[config.mk]
export PLATFORM = ihp-sg13g2
export DESIGN_NAME = conv_window_ctrl_flat
export DESIGN_NICKNAME = d
export VERILOG_FILES = /design/src/rtl/conv_pkg.sv /design/src/rtl/conv_window_ctrl_if.sv /design/src/rtl/conv_pos_counter.sv /design/src/rtl/conv_window_ctrl.sv /design/src/flat_wrapper.sv
export SDC_FILE = /design/constraint.sdc
export NUM_CORES = 1
export LEC_CHECK = 0
export BUFFER_PORTS_ARGS = -buffer_cell sg13g2_buf_1
export CAP_MARGIN = 20
export CORE_MARGIN = 24
export CORE_UTILIZATION = 47
export DETAILED_ROUTE_END_ITERATION = 6
export PLACE_DENSITY_LB_ADDON = 0.12
export SLEW_MARGIN = 5
export SYNTH_ARGS = -nofsm -noshare
export SYNTH_HDL_FRONTEND = slang
export SYNTH_SLANG_ARGS = --single-unit
export TNS_END_PERCENT = 5
[constraint.sdc]
create_clock -name clk -period 1.9 [get_ports clk]
set_input_delay 0 -clock clk [delete_from_list [all_inputs] [get_ports clk]]
set_output_delay 0 -clock clk [all_outputs]
set_load 0.02 [all_outputs]
[src/rtl/conv_pkg.sv]
// Shared types and constants for the 3x3 convolution window controller.
package conv_pkg;

    typedef enum logic [1:0] {
        StIdle  = 2'd0,
        StRun   = 2'd1,
        StDrain = 2'd2,
        StDone  = 2'd3
    } state_e;

    localparam int unsigned IMG_W_DEF = 32;
    localparam int unsigned IMG_H_DEF = 32;

    // Number of fully in-image 3x3 windows in a w x h frame.
    function automatic int unsigned win_count(input int unsigned w, input int unsigned h);
        return (w - 2) * (h - 2);
    endfunction

endpackage

[src/rtl/conv_window_ctrl_if.sv]
// Pixel-fetch and window handshake bundle between the window controller and its neighbours.
interface conv_window_ctrl_if #(
    parameter int unsigned ADDR_W = 11
);
    logic [ADDR_W-1:0] rd_addr;
    logic              push_pixel;
    logic              win_valid;
    logic              win_ready;
    logic [ADDR_W-1:0] out_addr;

    modport master (
        output rd_addr,
        output push_pixel,
        output win_valid,
        output out_addr,
        input  win_ready
    );

    modport slave (
        input  rd_addr,
        input  push_pixel,
        input  win_valid,
        input  out_addr,
        output win_ready
    );
endinterface

[src/rtl/conv_pos_counter.sv]
// Raster-scan position counter: linear read address plus col/row with wrap at the image width.
module conv_pos_counter #(
    parameter int unsigned IMG_W  = 32,
    parameter int unsigned IMG_H  = 32,
    parameter int unsigned ADDR_W = 11
) (
    input  logic              clk,
    input  logic              reset,
    input  logic              clear,
    input  logic              advance,
    output logic [ADDR_W-1:0] col,
    output logic [ADDR_W-1:0] row,
    output logic [ADDR_W-1:0] addr,
    output logic              last
);

    localparam logic [ADDR_W-1:0] ColLast  = ADDR_W'(IMG_W - 1);
    localparam logic [ADDR_W-1:0] AddrLast = ADDR_W'(IMG_W * IMG_H - 1);

    logic [ADDR_W-1:0] col_q, row_q, addr_q;

    always_ff @(posedge clk or negedge reset) begin
        if (!reset) begin
            col_q  <= '0;
            row_q  <= '0;
            addr_q <= '0;
        end else if (clear) begin
            col_q  <= '0;
            row_q  <= '0;
            addr_q <= '0;
        end else if (advance) begin
            addr_q <= addr_q + 1'b1;
            if (col_q == ColLast) begin
                col_q <= '0;
                row_q <= row_q + 1'b1;
            end else begin
                col_q <= col_q + 1'b1;
            end
        end
    end

    assign col  = col_q;
    assign row  = row_q;
    assign addr = addr_q;
    assign last = (addr_q == AddrLast);

endmodule

[src/rtl/conv_window_ctrl.sv]
// Frame sequencer for a 3x3 sliding-window convolution over an image register file.
// Optional abort input enabled by defining CONV_WINDOW_CTRL_ABORT_EN.
module conv_window_ctrl
    import conv_pkg::*;
#(
    parameter int unsigned IMG_W  = IMG_W_DEF,
    parameter int unsigned IMG_H  = IMG_H_DEF,
    parameter int unsigned ADDR_W = 11
) (
    input  logic clk,
    input  logic reset,
    input  logic start,
`ifdef CONV_WINDOW_CTRL_ABORT_EN
    input  logic abort,
`endif
    conv_window_ctrl_if.master win,
    output logic busy,
    output logic done
);

    localparam logic [ADDR_W-1:0] Two = ADDR_W'(2);

    logic [1:0]        rst_sync_q;
    logic              rst_int_n;
    state_e            state_q, state_d;
    logic              win_valid_q, win_valid_d;
    logic [ADDR_W-1:0] out_addr_q, out_addr_d;
    logic [ADDR_W-1:0] win_idx_q, win_idx_d;
    logic [ADDR_W-1:0] col, row, addr;
    logic              last, push, stall, accept, frame_start, win_pos, abort_hit;

    // Assert asynchronously, release two clock edges after reset rises.
    always_ff @(posedge clk or negedge reset) begin
        if (!reset) rst_sync_q <= 2'b00;
        else        rst_sync_q <= {rst_sync_q[0], 1'b1};
    end
    assign rst_int_n = rst_sync_q[1];

    assign frame_start = (state_q == StIdle) && start;
    assign accept      = win_valid_q && win.win_ready;
    assign stall       = win_valid_q && !win.win_ready;
    assign push        = (state_q == StRun) && !stall && !abort_hit;
    assign win_pos     = (row >= Two) && (col >= Two);

    conv_pos_counter #(
        .IMG_W (IMG_W),
        .IMG_H (IMG_H),
        .ADDR_W(ADDR_W)
    ) u_pos (
        .clk    (clk),
        .reset  (rst_int_n),
        .clear  (frame_start),
        .advance(push),
        .col    (col),
        .row    (row),
        .addr   (addr),
        .last   (last)
    );

    always_comb begin
        state_d     = state_q;
        win_valid_d = win_valid_q;
        out_addr_d  = out_addr_q;
        win_idx_d   = win_idx_q;

        if (frame_start) begin
            out_addr_d = '0;
            win_idx_d  = '0;
        end

        // A push replaces the presented window, so acceptance and push may coincide.
        if (push) begin
            win_valid_d = win_pos;
            if (win_pos) begin
                out_addr_d = win_idx_q;
                win_idx_d  = win_idx_q + 1'b1;
            end
        end else if (accept) begin
            win_valid_d = 1'b0;
        end

        unique case (state_q)
            StIdle:  if (start) state_d = StRun;
            StRun:   if (push && last) state_d = StDrain;
            StDrain: if (!win_valid_q || accept) state_d = StDone;
            StDone:  state_d = StIdle;
            default: state_d = StIdle;
        endcase

        if (abort_hit) begin
            state_d     = StIdle;
            win_valid_d = 1'b0;
        end
    end

    always_ff @(posedge clk or negedge rst_int_n) begin
        if (!rst_int_n) begin
            state_q     <= StIdle;
            win_valid_q <= 1'b0;
            out_addr_q  <= '0;
            win_idx_q   <= '0;
        end else begin
            state_q     <= state_d;
            win_valid_q <= win_valid_d;
            out_addr_q  <= out_addr_d;
            win_idx_q   <= win_idx_d;
        end
    end

`ifdef CONV_WINDOW_CTRL_ABORT_EN
    logic abort_done_q;

    assign abort_hit = abort && ((state_q == StRun) || (state_q == StDrain));

    // Abort ends the frame in IDLE, so its done pulse comes from a separate flop.
    always_ff @(posedge clk or negedge rst_int_n) begin
        if (!rst_int_n) abort_done_q <= 1'b0;
        else            abort_done_q <= abort_hit;
    end

    assign done = (state_q == StDone) || abort_done_q;
`else
    assign abort_hit = 1'b0;
    assign done      = (state_q == StDone);
`endif

    assign busy           = (state_q != StIdle);
    assign win.rd_addr    = addr;
    assign win.push_pixel = push;
    assign win.win_valid  = win_valid_q;
    assign win.out_addr   = out_addr_q;

endmodule

[src/flat_wrapper.sv]
// flat-port wrapper written by rule: the top's interface ports become plain ports
module conv_window_ctrl_flat import conv_pkg::*;
#(
    parameter int unsigned IMG_W  = IMG_W_DEF,
    parameter int unsigned IMG_H  = IMG_H_DEF,
    parameter int unsigned ADDR_W = 11
)
  (clk, reset, start, busy, done, win_rd_addr, win_push_pixel, win_win_valid, win_out_addr, win_win_ready);
  conv_window_ctrl_if #(.ADDR_W(ADDR_W)) win_i ();
  input  logic clk;
  input  logic reset;
  input  logic start;
  output logic busy;
  output logic done;
  output wire logic [$bits(win_i.rd_addr)-1:0] win_rd_addr;
  output wire logic [$bits(win_i.push_pixel)-1:0] win_push_pixel;
  output wire logic [$bits(win_i.win_valid)-1:0] win_win_valid;
  output wire logic [$bits(win_i.out_addr)-1:0] win_out_addr;
  input wire logic [$bits(win_i.win_ready)-1:0] win_win_ready;
  assign win_rd_addr = win_i.rd_addr;
  assign win_push_pixel = win_i.push_pixel;
  assign win_win_valid = win_i.win_valid;
  assign win_out_addr = win_i.out_addr;
  assign win_i.win_ready = win_win_ready;
  conv_window_ctrl #(.IMG_W(IMG_W), .IMG_H(IMG_H), .ADDR_W(ADDR_W)) u_core (.clk(clk), .reset(reset), .start(start), .win(win_i), .busy(busy), .done(done));
endmodule
### Yosys cells after proc, flatten, opt, wreduce, memory -nomap -nowiden

Cells that the tools add are included.

| word-level totals | value |
|---|---|
| output and inout port bits | 26 |
| bits of input ports | 4 |
| bits in registers | 60 |
| word-level logic and storage cells | 59 |

| operators by class | value |
|---|---|
| reduce and logical (&&, ||, !) cells | 17 |
| equality and inequality tests | 8 |
| add/subtract/negate cells | 4 |
| order comparisons | 2 |
| muxes and demuxes | 20 |

Operator list:

| cell | count |
|---|---|
| two-way mux 11 bit | 14 |
| adder 11 x 1 -> 11 bit, second input constant | 4 |
| >= comparator 11 x 2 -> 1 bit, second input constant | 2 |
| equality test 11 x 10 -> 1 bit, second input constant | 1 |
| equality test 11 x 5 -> 1 bit, second input constant | 1 |
| case mux 2 bit (4 select lines) | 1 |
| nonzero test 2 bit | 4 |
| logical AND 1 bit | 6 |
| two-way mux 2 bit | 3 |
| equality test 2 bit, second input constant | 2 |
| inequality test 2 bit, second input constant | 2 |
| logical NOT 1 bit | 3 |
| AND reduction 3 bit | 1 |
| equality test 2 x 1 -> 1 bit, second input constant | 1 |
| logical NOT 2 bit | 1 |
| two-way mux 1 bit | 2 |
| inequality test 2 x 1 -> 1 bit, second input constant | 1 |
| AND reduction 2 bit | 1 |
| logical OR 1 bit | 1 |

### Depth between registers and ports, before layout

Gate-level depths: netlist of run 1.

| depth | value |
|---|---|
| depth after elaboration | 7 |
| depth in mapped cells | 8 |
| mapped depth without buffers | 5 |

### Hierarchy

Synthesis of run 1 repeated with hierarchy kept, for this count alone.

| unflattened totals | value |
|---|---|
| cells, all modules | 298 |
| area total of the unflattened synthesis | 5,330.7 um2 |

By module, submodules not included:

| module | instances | cells each | area an instance (um2) | seq. area each (um2) |
|---|---|---|---|---|
| conv_pos_counter | 1 | 170 | 3,044.6 | 1,616.6 |
| conv_window_ctrl | 1 | 128 | 2,286.1 | 1,322.7 |

### Worst setup path after synthesis of run 1

No wires, ideal clock.

| timing | value |
|---|---|
| kind | flip-flop to flip-flop |
| start | register u_core.win_valid_q, in the netlist u_core.win.win_valid |
| end | register u_core.win_idx_q[4] |
| data required time | 1.778 ns |
| arrival time | 1.094 ns |
| buffers on the path | 2 |
| cell stages (with the launch flop) | 8 |
| period minus slack after synthesis | 1.216 ns |
| setup slack | 0.684 ns |
| path through | dfrbpq_1 -> nor2b_1 -> buf_4 -> nor2_2 -> and3_1 -> buf_8 -> and3_1 -> mux2_1 |

| on the way | value |
|---|---|
| longest elaborated chain between the ends | 4 |

RTL lines:

| what | line | RTL |
|---|---|---|
| start, declared | conv_window_ctrl.sv:26 | `logic win_valid_q, win_valid_d;` |
| start signal, assigned | conv_window_ctrl.sv:104 | `win_valid_q <= win_valid_d;` |
| logical AND 1 bit | conv_window_ctrl.sv:41 | `assign stall = win_valid_q && !win.win_ready;` |
| logical NOT 1 bit | conv_window_ctrl.sv:42 | `assign push = (state_q == StRun) && !stall && !abort_hit;` |
| logical AND 1 bit | conv_window_ctrl.sv:42 |  |
| net win_push_pixel | flat_wrapper.sv:16 | `output wire logic [$bits(win_i.push_pixel)-1:0] win_push_pixel;` |
| two-way mux 11 bit | conv_window_ctrl.sv:72 | `if (push) begin` |
| net u_core.win_idx_d[4] | conv_window_ctrl.sv:28 | `logic [ADDR_W-1:0] win_idx_q, win_idx_d;` |
| end signal, assigned | conv_window_ctrl.sv:106 | `win_idx_q <= win_idx_d;` |
| end, declared | conv_window_ctrl.sv:28 |  |

The timed path passes the listed nets, and every way through them passes these cells.
A chain may end at the register's enable or synchronous reset.

### Worst setup path in the final report of run 1

| timing | value |
|---|---|
| start | register u_core.u_pos.row_q[6], in the netlist u_core.u_pos.row[6] |
| end | register u_core.win_idx_q[3] |

| on the way | value |
|---|---|
| longest elaborated chain between the ends | 4 |

RTL lines:

| what | line | RTL |
|---|---|---|
| start, declared | conv_pos_counter.sv:20 | `logic [ADDR_W-1:0] col_q, row_q, addr_q;` |
| start signal, assigned | conv_pos_counter.sv:35 | `row_q <= row_q + 1'b1;` |
| >= comparator 11 x 2 -> 1 bit | conv_window_ctrl.sv:43 | `assign win_pos = (row >= Two) && (col >= Two);` |
| logical AND 1 bit | conv_window_ctrl.sv:43 |  |
| two-way mux 11 bit | conv_window_ctrl.sv:74 | `if (win_pos) begin` |
| two-way mux 11 bit | conv_window_ctrl.sv:72 |  |
| net u_core.win_idx_d[3] | conv_window_ctrl.sv:28 |  |

The timed path passes the listed nets, and every way through them passes these cells.

==> key figures, run 1 <==
Logic synthesis
  – Syn_area_per_cell: between 15 and 20 sq um
  – Main flop type after synthesis: dfrbpq_1
  – Synth Register Bits: 60
  – Post-synthesis sequential area ratio: a little under three fifths
  – Synth area leaders: dfrbpq_1 (55%), nor2_1 (5.6%), xnor2_1 (4.9%), nand2_1 (4.4%), nand3_1 (3.6%)
  – Area share of the largest cell type after synthesis: 55.2%
  – Post-Synthesis Cells: 298
  – Yosys top cell by area: dfrbpq_1
  – Syn Std Cell Area: roughly 5300 sq um
  – Cell with the most instances after synthesis: dfrbpq_1
  – Synth warn: 1
  – Most common library cells after synthesis: dfrbpq_1 (60), nor2_1 (41), nand2_1 (32)
  – Post-synth net total: ~300
  – Synth unique cells: 31

Finish
  – # diodes: 0
  – Footprint of the multi-input gates: 2140 sq um
  – Final net count: ~370
  – Fill cell total of the finished layout: 606
  – Area delta synth->final: 13.3%
  – Non-filler cells, final: about 360
  – Register area: ~2900 sq um
  – Share of layout cells above drive strength 1: 7.99%

Setup path
  – Worst-path maximum fanout: 8
  – CP Class: flip-flop to flip-flop
  – Critical path arrival: approximately 1700 ps
  – WP data required: approximately 2100 ps
  – Startpoint types: flip-flop
  – Worst Setup End Kind: flip-flop

Power
  – PD cells: about 640 nW/um^2
  – Power Total: slightly below 4 mW
  – Leak Pwr: ~330 nW
  – Max rail drop VDD: approximately 5.7 mV

STA
  – Final worst path period share: between 70 and 80%
  – Final Hold Vio Count: 0
  – Slew HR: 84.6%
  – Tightest Pin Transition: a little under 400 ps
  – Max Clock Freq: between 600 and 700 MHz
  – RSZ-0062 raised after global routing: no
  – Sum Neg Setup Slack: 0 ps
  – Setup violations, final: 0
  – Slew Viols, Final: 0
  – Fin Hold WS: roughly 110 ps
  – Max-fanout violation count: 1
  – Final Skew: 4.10 ps
  – Final min period: 1460 ps

Global route
  – Largest net degree at the start of global routing: 17
  – Global-route wire length before repair: between 10 and 15 mm
  – Initial antenna violation count: 0
  – Total track usage: under 10%
  – Vias in the first global route: between 2000 and 2500
  – GRT overflow: 0

CTS
  – CTS tree: built
  – Number of clock buffers inserted by TritonCTS: 17
  – CTS Root Buffer Type: buf_4
  – Clock buffer depth: 2
  – Worst-Skew Late Latency: roughly 330 ps
  – H-tree levels: 4
  – Post-CTS Setup Repair Bufs: 0
  – Clock Sinks: 60
  – Clk slew on worst S/H paths: ~30 ps

Floorplan
  – Die Wd: between 150 and 200 um
  – Row count: 27
  – Starting density of the core: approximately half
  – CORE AREA: roughly 11000 sq um
  – # Taps: 0
  – Total die area: around 24000 sq um
  – Ports: 30
  – Die height: around 150 um

Routing
  – Initial DRC count: ~110
  – Vias: 2110
  – Top Layer Used: Metal4
  – Drt via density: 5.81
  – Drt first pass iters: 4
  – Metal2 wire length: around 4.4 mm
  – Metal3 WL: about 3.7 mm
  – Wirelength, routed: between 8 and 9 mm
  – WL/cell: around 23 um
  – Metal4 WL: roughly 130 um
  – Drt drc: 0
  – Final antenna-violating net count: 0

Status
  – Failing checks: fanout limit
  – Status: complete, but fails checks

Placed design
  – Port buffer count: 29
  – Placed insts: 340
  – Post-DP HPWL: 6.27 mm
  – RePlAce Congestion: approximately 0.50

Job
  – Max-cap violations: 0

Worst hold path
  – Hold Path Class: primary input to flip-flop
path summary, 6_finish.rpt:
check                      depth (start not counted)                   end            startpoint  slack [ps]
setup / recovery                                   7   u_core.win_idx_q[3]   u_core.u_pos.row[6]         440
hold / removal                                     4  u_core.win.win_valid         win_win_ready         110
setup reg to reg                                   7   u_core.win_idx_q[3]   u_core.u_pos.row[6]         440
hold reg to reg                                    0  u_core.rst_sync_q[1]  u_core.rst_sync_q[0]         190
max in group asynchronous                          3  u_core.u_pos.col[10]  u_core.rst_sync_q[1]         990
min in group asynchronous                          2  u_core.rst_sync_q[1]                 reset         230
cells by family after synthesis:
logic type             share of synthesized area, %
XOR/XNOR                                       7.90
buffers and inverters                          4.43
other                                         0.136
AND/OR/NAND/NOR                                25.5
flip-flops                                     55.2
multiplexers                                   2.72
AO/OA/AOI/OAI                                  4.16
cell usage in the layout (no fill, tap or decap), types with 3 or more instances in the layout:
master / Yosys / layout
and2_1: 7 / 7
nand4_1: 10 / 10
xnor2_1: 18 / 18
nand2_1: 32 / 32
nor2_1: 41 / 41
buf_8: 1 / 16
buf_1: 5 / 53
nand3_1: 21 / 21
nor4_1: 6 / 6
o21ai_1: 19 / 19
and4_1: 3 / 3
inv_1: 15 / 19
nor4_2: 6 / 6
mux2_1: 8 / 8
a21oi_1: 4 / 4
nor3_1: 9 / 9
dfrbpq_1: 60 / 60
xor2_1: 11 / 11
repair_timing:
action / CTS / global route
hold endpoints to repair: 4 / 0
hold buffers: 2 / 0
resized for setup: 0 / 0
critical path, stage by stage (launching register included):
cell	delay (ps)
dfrbpq_1	230
nor4_1	200
nand3_1	250
and3_1	180
buf_1	140
buf_1	160
a21o_1	140
o21ai_1	30
power breakdown:
group          switching (mW)  internal, mW
clock                   0.351         0.639
combinational           0.359         0.256
sequential              0.165          2.09
cell type report:
| class | count | share of cell area, % |
|---|---|---|
| clock buffer | 17 | 6.49 |
| sequential | 60 | 48.7 |
| clock inverter | 4 | 0.361 |
| timing repair buffer | 58 | 7.45 |
| inverter | 15 | 1.35 |
| multi-input combinational | 208 | 35.5 |
| tie | 1 | 0.120 |
registers in the layout, summed over array words and instances (netlist names):
register	cells
u_core.u_pos.addr	11
u_core.u_pos.col	11
u_core.u_pos.row	11
u_core.win.out_addr	11
u_core.win_idx_q	11
u_core.rst_sync_q	2
u_core.state_q	2
u_core.win.win_valid	1
through the flow:
stage	utilization, %	worst slack, ps	cell area (sq um)
final	55.8	441	6040
after global routing	55.8	304	6040
after CTS	55.8	460	6040
after detailed placement	51.6	474	5590
after global placement	51.6	494	5590
after floorplan	-	535	5330
metal layers:
layer,GRT usage [%],vias to the layer above
Metal1,-,1177
Metal5,0,-
Metal4,0,0
Metal2,13.4,912
Metal3,8.23,21
(Power assumes the default switching activity.)
==> run 2: changes to the inputs <==
- clock period: 1.9 -> 1.46 ns (I/O delays scaled with it)
==> run 2 against run 1 <==
- the flow still finishes with violations (fanout limit)
- critical path depth down 1
- critical path type unchanged
- global-route usage increased by 0.050 points
- via count increased by 1.5%
- core utilization is 0.39 points higher
- worst setup slack got worse by 300 ps
- critical endpoint is now u_core.u_pos.row[6]
- cell count grew 1.4%
- clock power rose by 30%
- largest cell class unchanged
- worst hold slack got worse by 18 ps
- combinational power up 32%
==> key figures, run 2 (same netlist as run 1, synthesis figures left out) <==
STA
  – Tightest Pin Transition: around 340 ps
  – Max-fanout violation count: 1
  – Final Hold Vio Count: 0
  – Sum Neg Setup Slack: 0 ps
  – Final worst path period share: between 90% and 100%
  – Final setup margin: 142 ps
  – Slew Viols, Final: 0
  – Max Clock Freq: ~760 MHz
  – RSZ-0062 raised after global routing: no
  – Final min period: ~1300 ps
  – Setup violations, final: 0
  – Final Skew: about 3 ps
  – Slew HR: 86.5%

Setup path
  – Worst path max stage delay: 340 ps
  – Worst Setup SP: u_core.state_q[1]
  – Startpoint types: flip-flop
  – Reg2reg setup slack: approximately 140 ps
  – WP data required: approximately 1700 ps
  – Cell Chain, Critical Path: nand2b_2 -> or4_1 -> buf_1 -> nor3_1 -> xnor2_1 -> nor2_1
  – CP Class: flip-flop to flip-flop
  – Largest delay share family, worst path: simple AND/OR/NAND/NOR gates
  – Reg2reg end: u_core.u_pos.row[6]
  – Worst R2R Start: u_core.state_q[1]
  – Worst-path maximum fanout: 7
  – Worst Setup End Kind: flip-flop
  – Crit path buf inv count: 1
  – CP max-delay cell: or4_1
  – R2R depth: 6
  – Critical path arrival: roughly 1500 ps

Floorplan
  – Die height: approximately 150 um
  – Die Wd: ~150 um
  – Total die area: ~24000 sq um
  – Ports: 30
  – # Taps: 0
  – CORE AREA: approximately 11000 sq um
  – Row count: 27
  – Starting density of the core: about half

Routing
  – Drt via density: a little under 6
  – Wirelength, routed: 8.54 mm
  – Vias: ~2100
  – Initial DRC count: about 160
  – Drt first pass iters: 4
  – WL/cell: between 20 and 25 um
  – Final antenna-violating net count: 0
  – Drt drc: 0

Status
  – Failing checks: fanout limit
  – Status: complete, but fails checks

CTS
  – Post-cts resize count: 0
  – CTS tree: built
  – Number of hold buffers added after cts: 2
  – Worst-Skew Late Latency: 330 ps
  – Post-CTS Setup Repair Bufs: 0
  – Clock Sinks: 60
  – Number of clock buffers inserted by TritonCTS: 17
  – CTS Root Buffer Type: buf_4
  – Clk slew on worst S/H paths: approximately 30 ps
  – H-tree levels: 4
  – Clock buffer depth: 2

Job
  – Max-cap violations: 0

Power
  – PD cells: just over 800 nW/um^2
  – Leak Pwr: 330 nW
  – Power Total: slightly above 5 mW
  – Max rail drop VDD: 6.67 mV

Finish
  – Commonest non-fill, non-tap cells in the layout: buf_1 (60), dfrbpq_1 (60), nor2_1 (41), nand2_1 (32), nand3_1 (21)
  – Fill cell total of the finished layout: around 600
  – Register area: ~2900 sq um
  – # diodes: 0
  – Final net count: 370
  – Area delta synth->final: 14.1%
  – Non-filler cells, final: roughly 370
  – Share of layout cells above drive strength 1: roughly 7.3%
  – Footprint of the multi-input gates: roughly 2100 sq um

Placed design
  – Placed insts: 345
  – Setup WS pre-CTS: 141 ps
  – Port buffer count: 29
  – Post-DP HPWL: approximately 6.4 mm
  – RePlAce Congestion: between 0.4 and 0.5

Global route
  – Global-route wire length before repair: around 14 mm
  – Total track usage: 5.32%
  – Vias in the first global route: between 2000 and 2500
  – GRT overflow: 0
  – Largest net degree at the start of global routing: 17
  – Initial antenna violation count: 0

Worst hold path
  – Hold EP: u_core.win.win_valid
  – Hold Crit Depth: 4
  – Hold Path Class: primary input to flip-flop
  – HP Start: win_win_ready
[run 2: power by group]
group	switching, mW	internal [mW]	total, mW
sequential	0.219	2.72	2.94
combinational	0.469	0.340	0.809
clock	0.462	0.832	1.29
total	1.15	3.89	5.04
[run 2: worst max-delay path by stage]
stage | slack, ps | endpoint | cells after the start
floorplan | 100 | u_core.state_q[0] | 0
global placement | 150 | u_core.win_idx_q[3] | 6
detailed placement | 140 | u_core.u_pos.row[5] | 6
CTS | 130 | u_core.u_pos.row[5] | 6
global route | 20 | u_core.win_idx_q[3] | 6
finish | 140 | u_core.u_pos.row[6] | 6
[run 2: tightest hold or removal path: stages]
cell and delay [ps]:
buf_1 50, nor2b_1 90, buf_1 150, nand2b_1 100
[run 2: through the flow]
| stage | cell area [sq um] | hold WS (ps) | utilization, % |
|---|---|---|---|
| after floorplan | 5330 | 97.0 | - |
| after global placement | 5630 | 184 | 52.0 |
| after detailed placement | 5630 | 188 | 52.0 |
| after CTS | 6080 | 98.0 | 56.1 |
| after global routing | 6080 | 97.5 | 56.1 |
| final | 6080 | 89.8 | 56.1 |
[run 2: routing by layer]
layer / vias up / GRT usage, % / routed length [um]
Metal1: 1200 / - / -
Metal4: 0 / 0 / 84
Metal2: 916 / 13.8 / 4800
Metal5: - / 0 / 0
Metal3: 25 / 8.13 / 3660
[run 2: area by class of cell]
| type | count | share of cell area, % |
|---|---|---|
| clock inverter | 4 | 0.358 |
| multi-input combinational | 208 | 35.3 |
| inverter | 15 | 1.34 |
| tie | 1 | 0.119 |
| timing repair buffer | 63 | 8.09 |
| sequential | 60 | 48.4 |
| clock buffer | 17 | 6.45 |
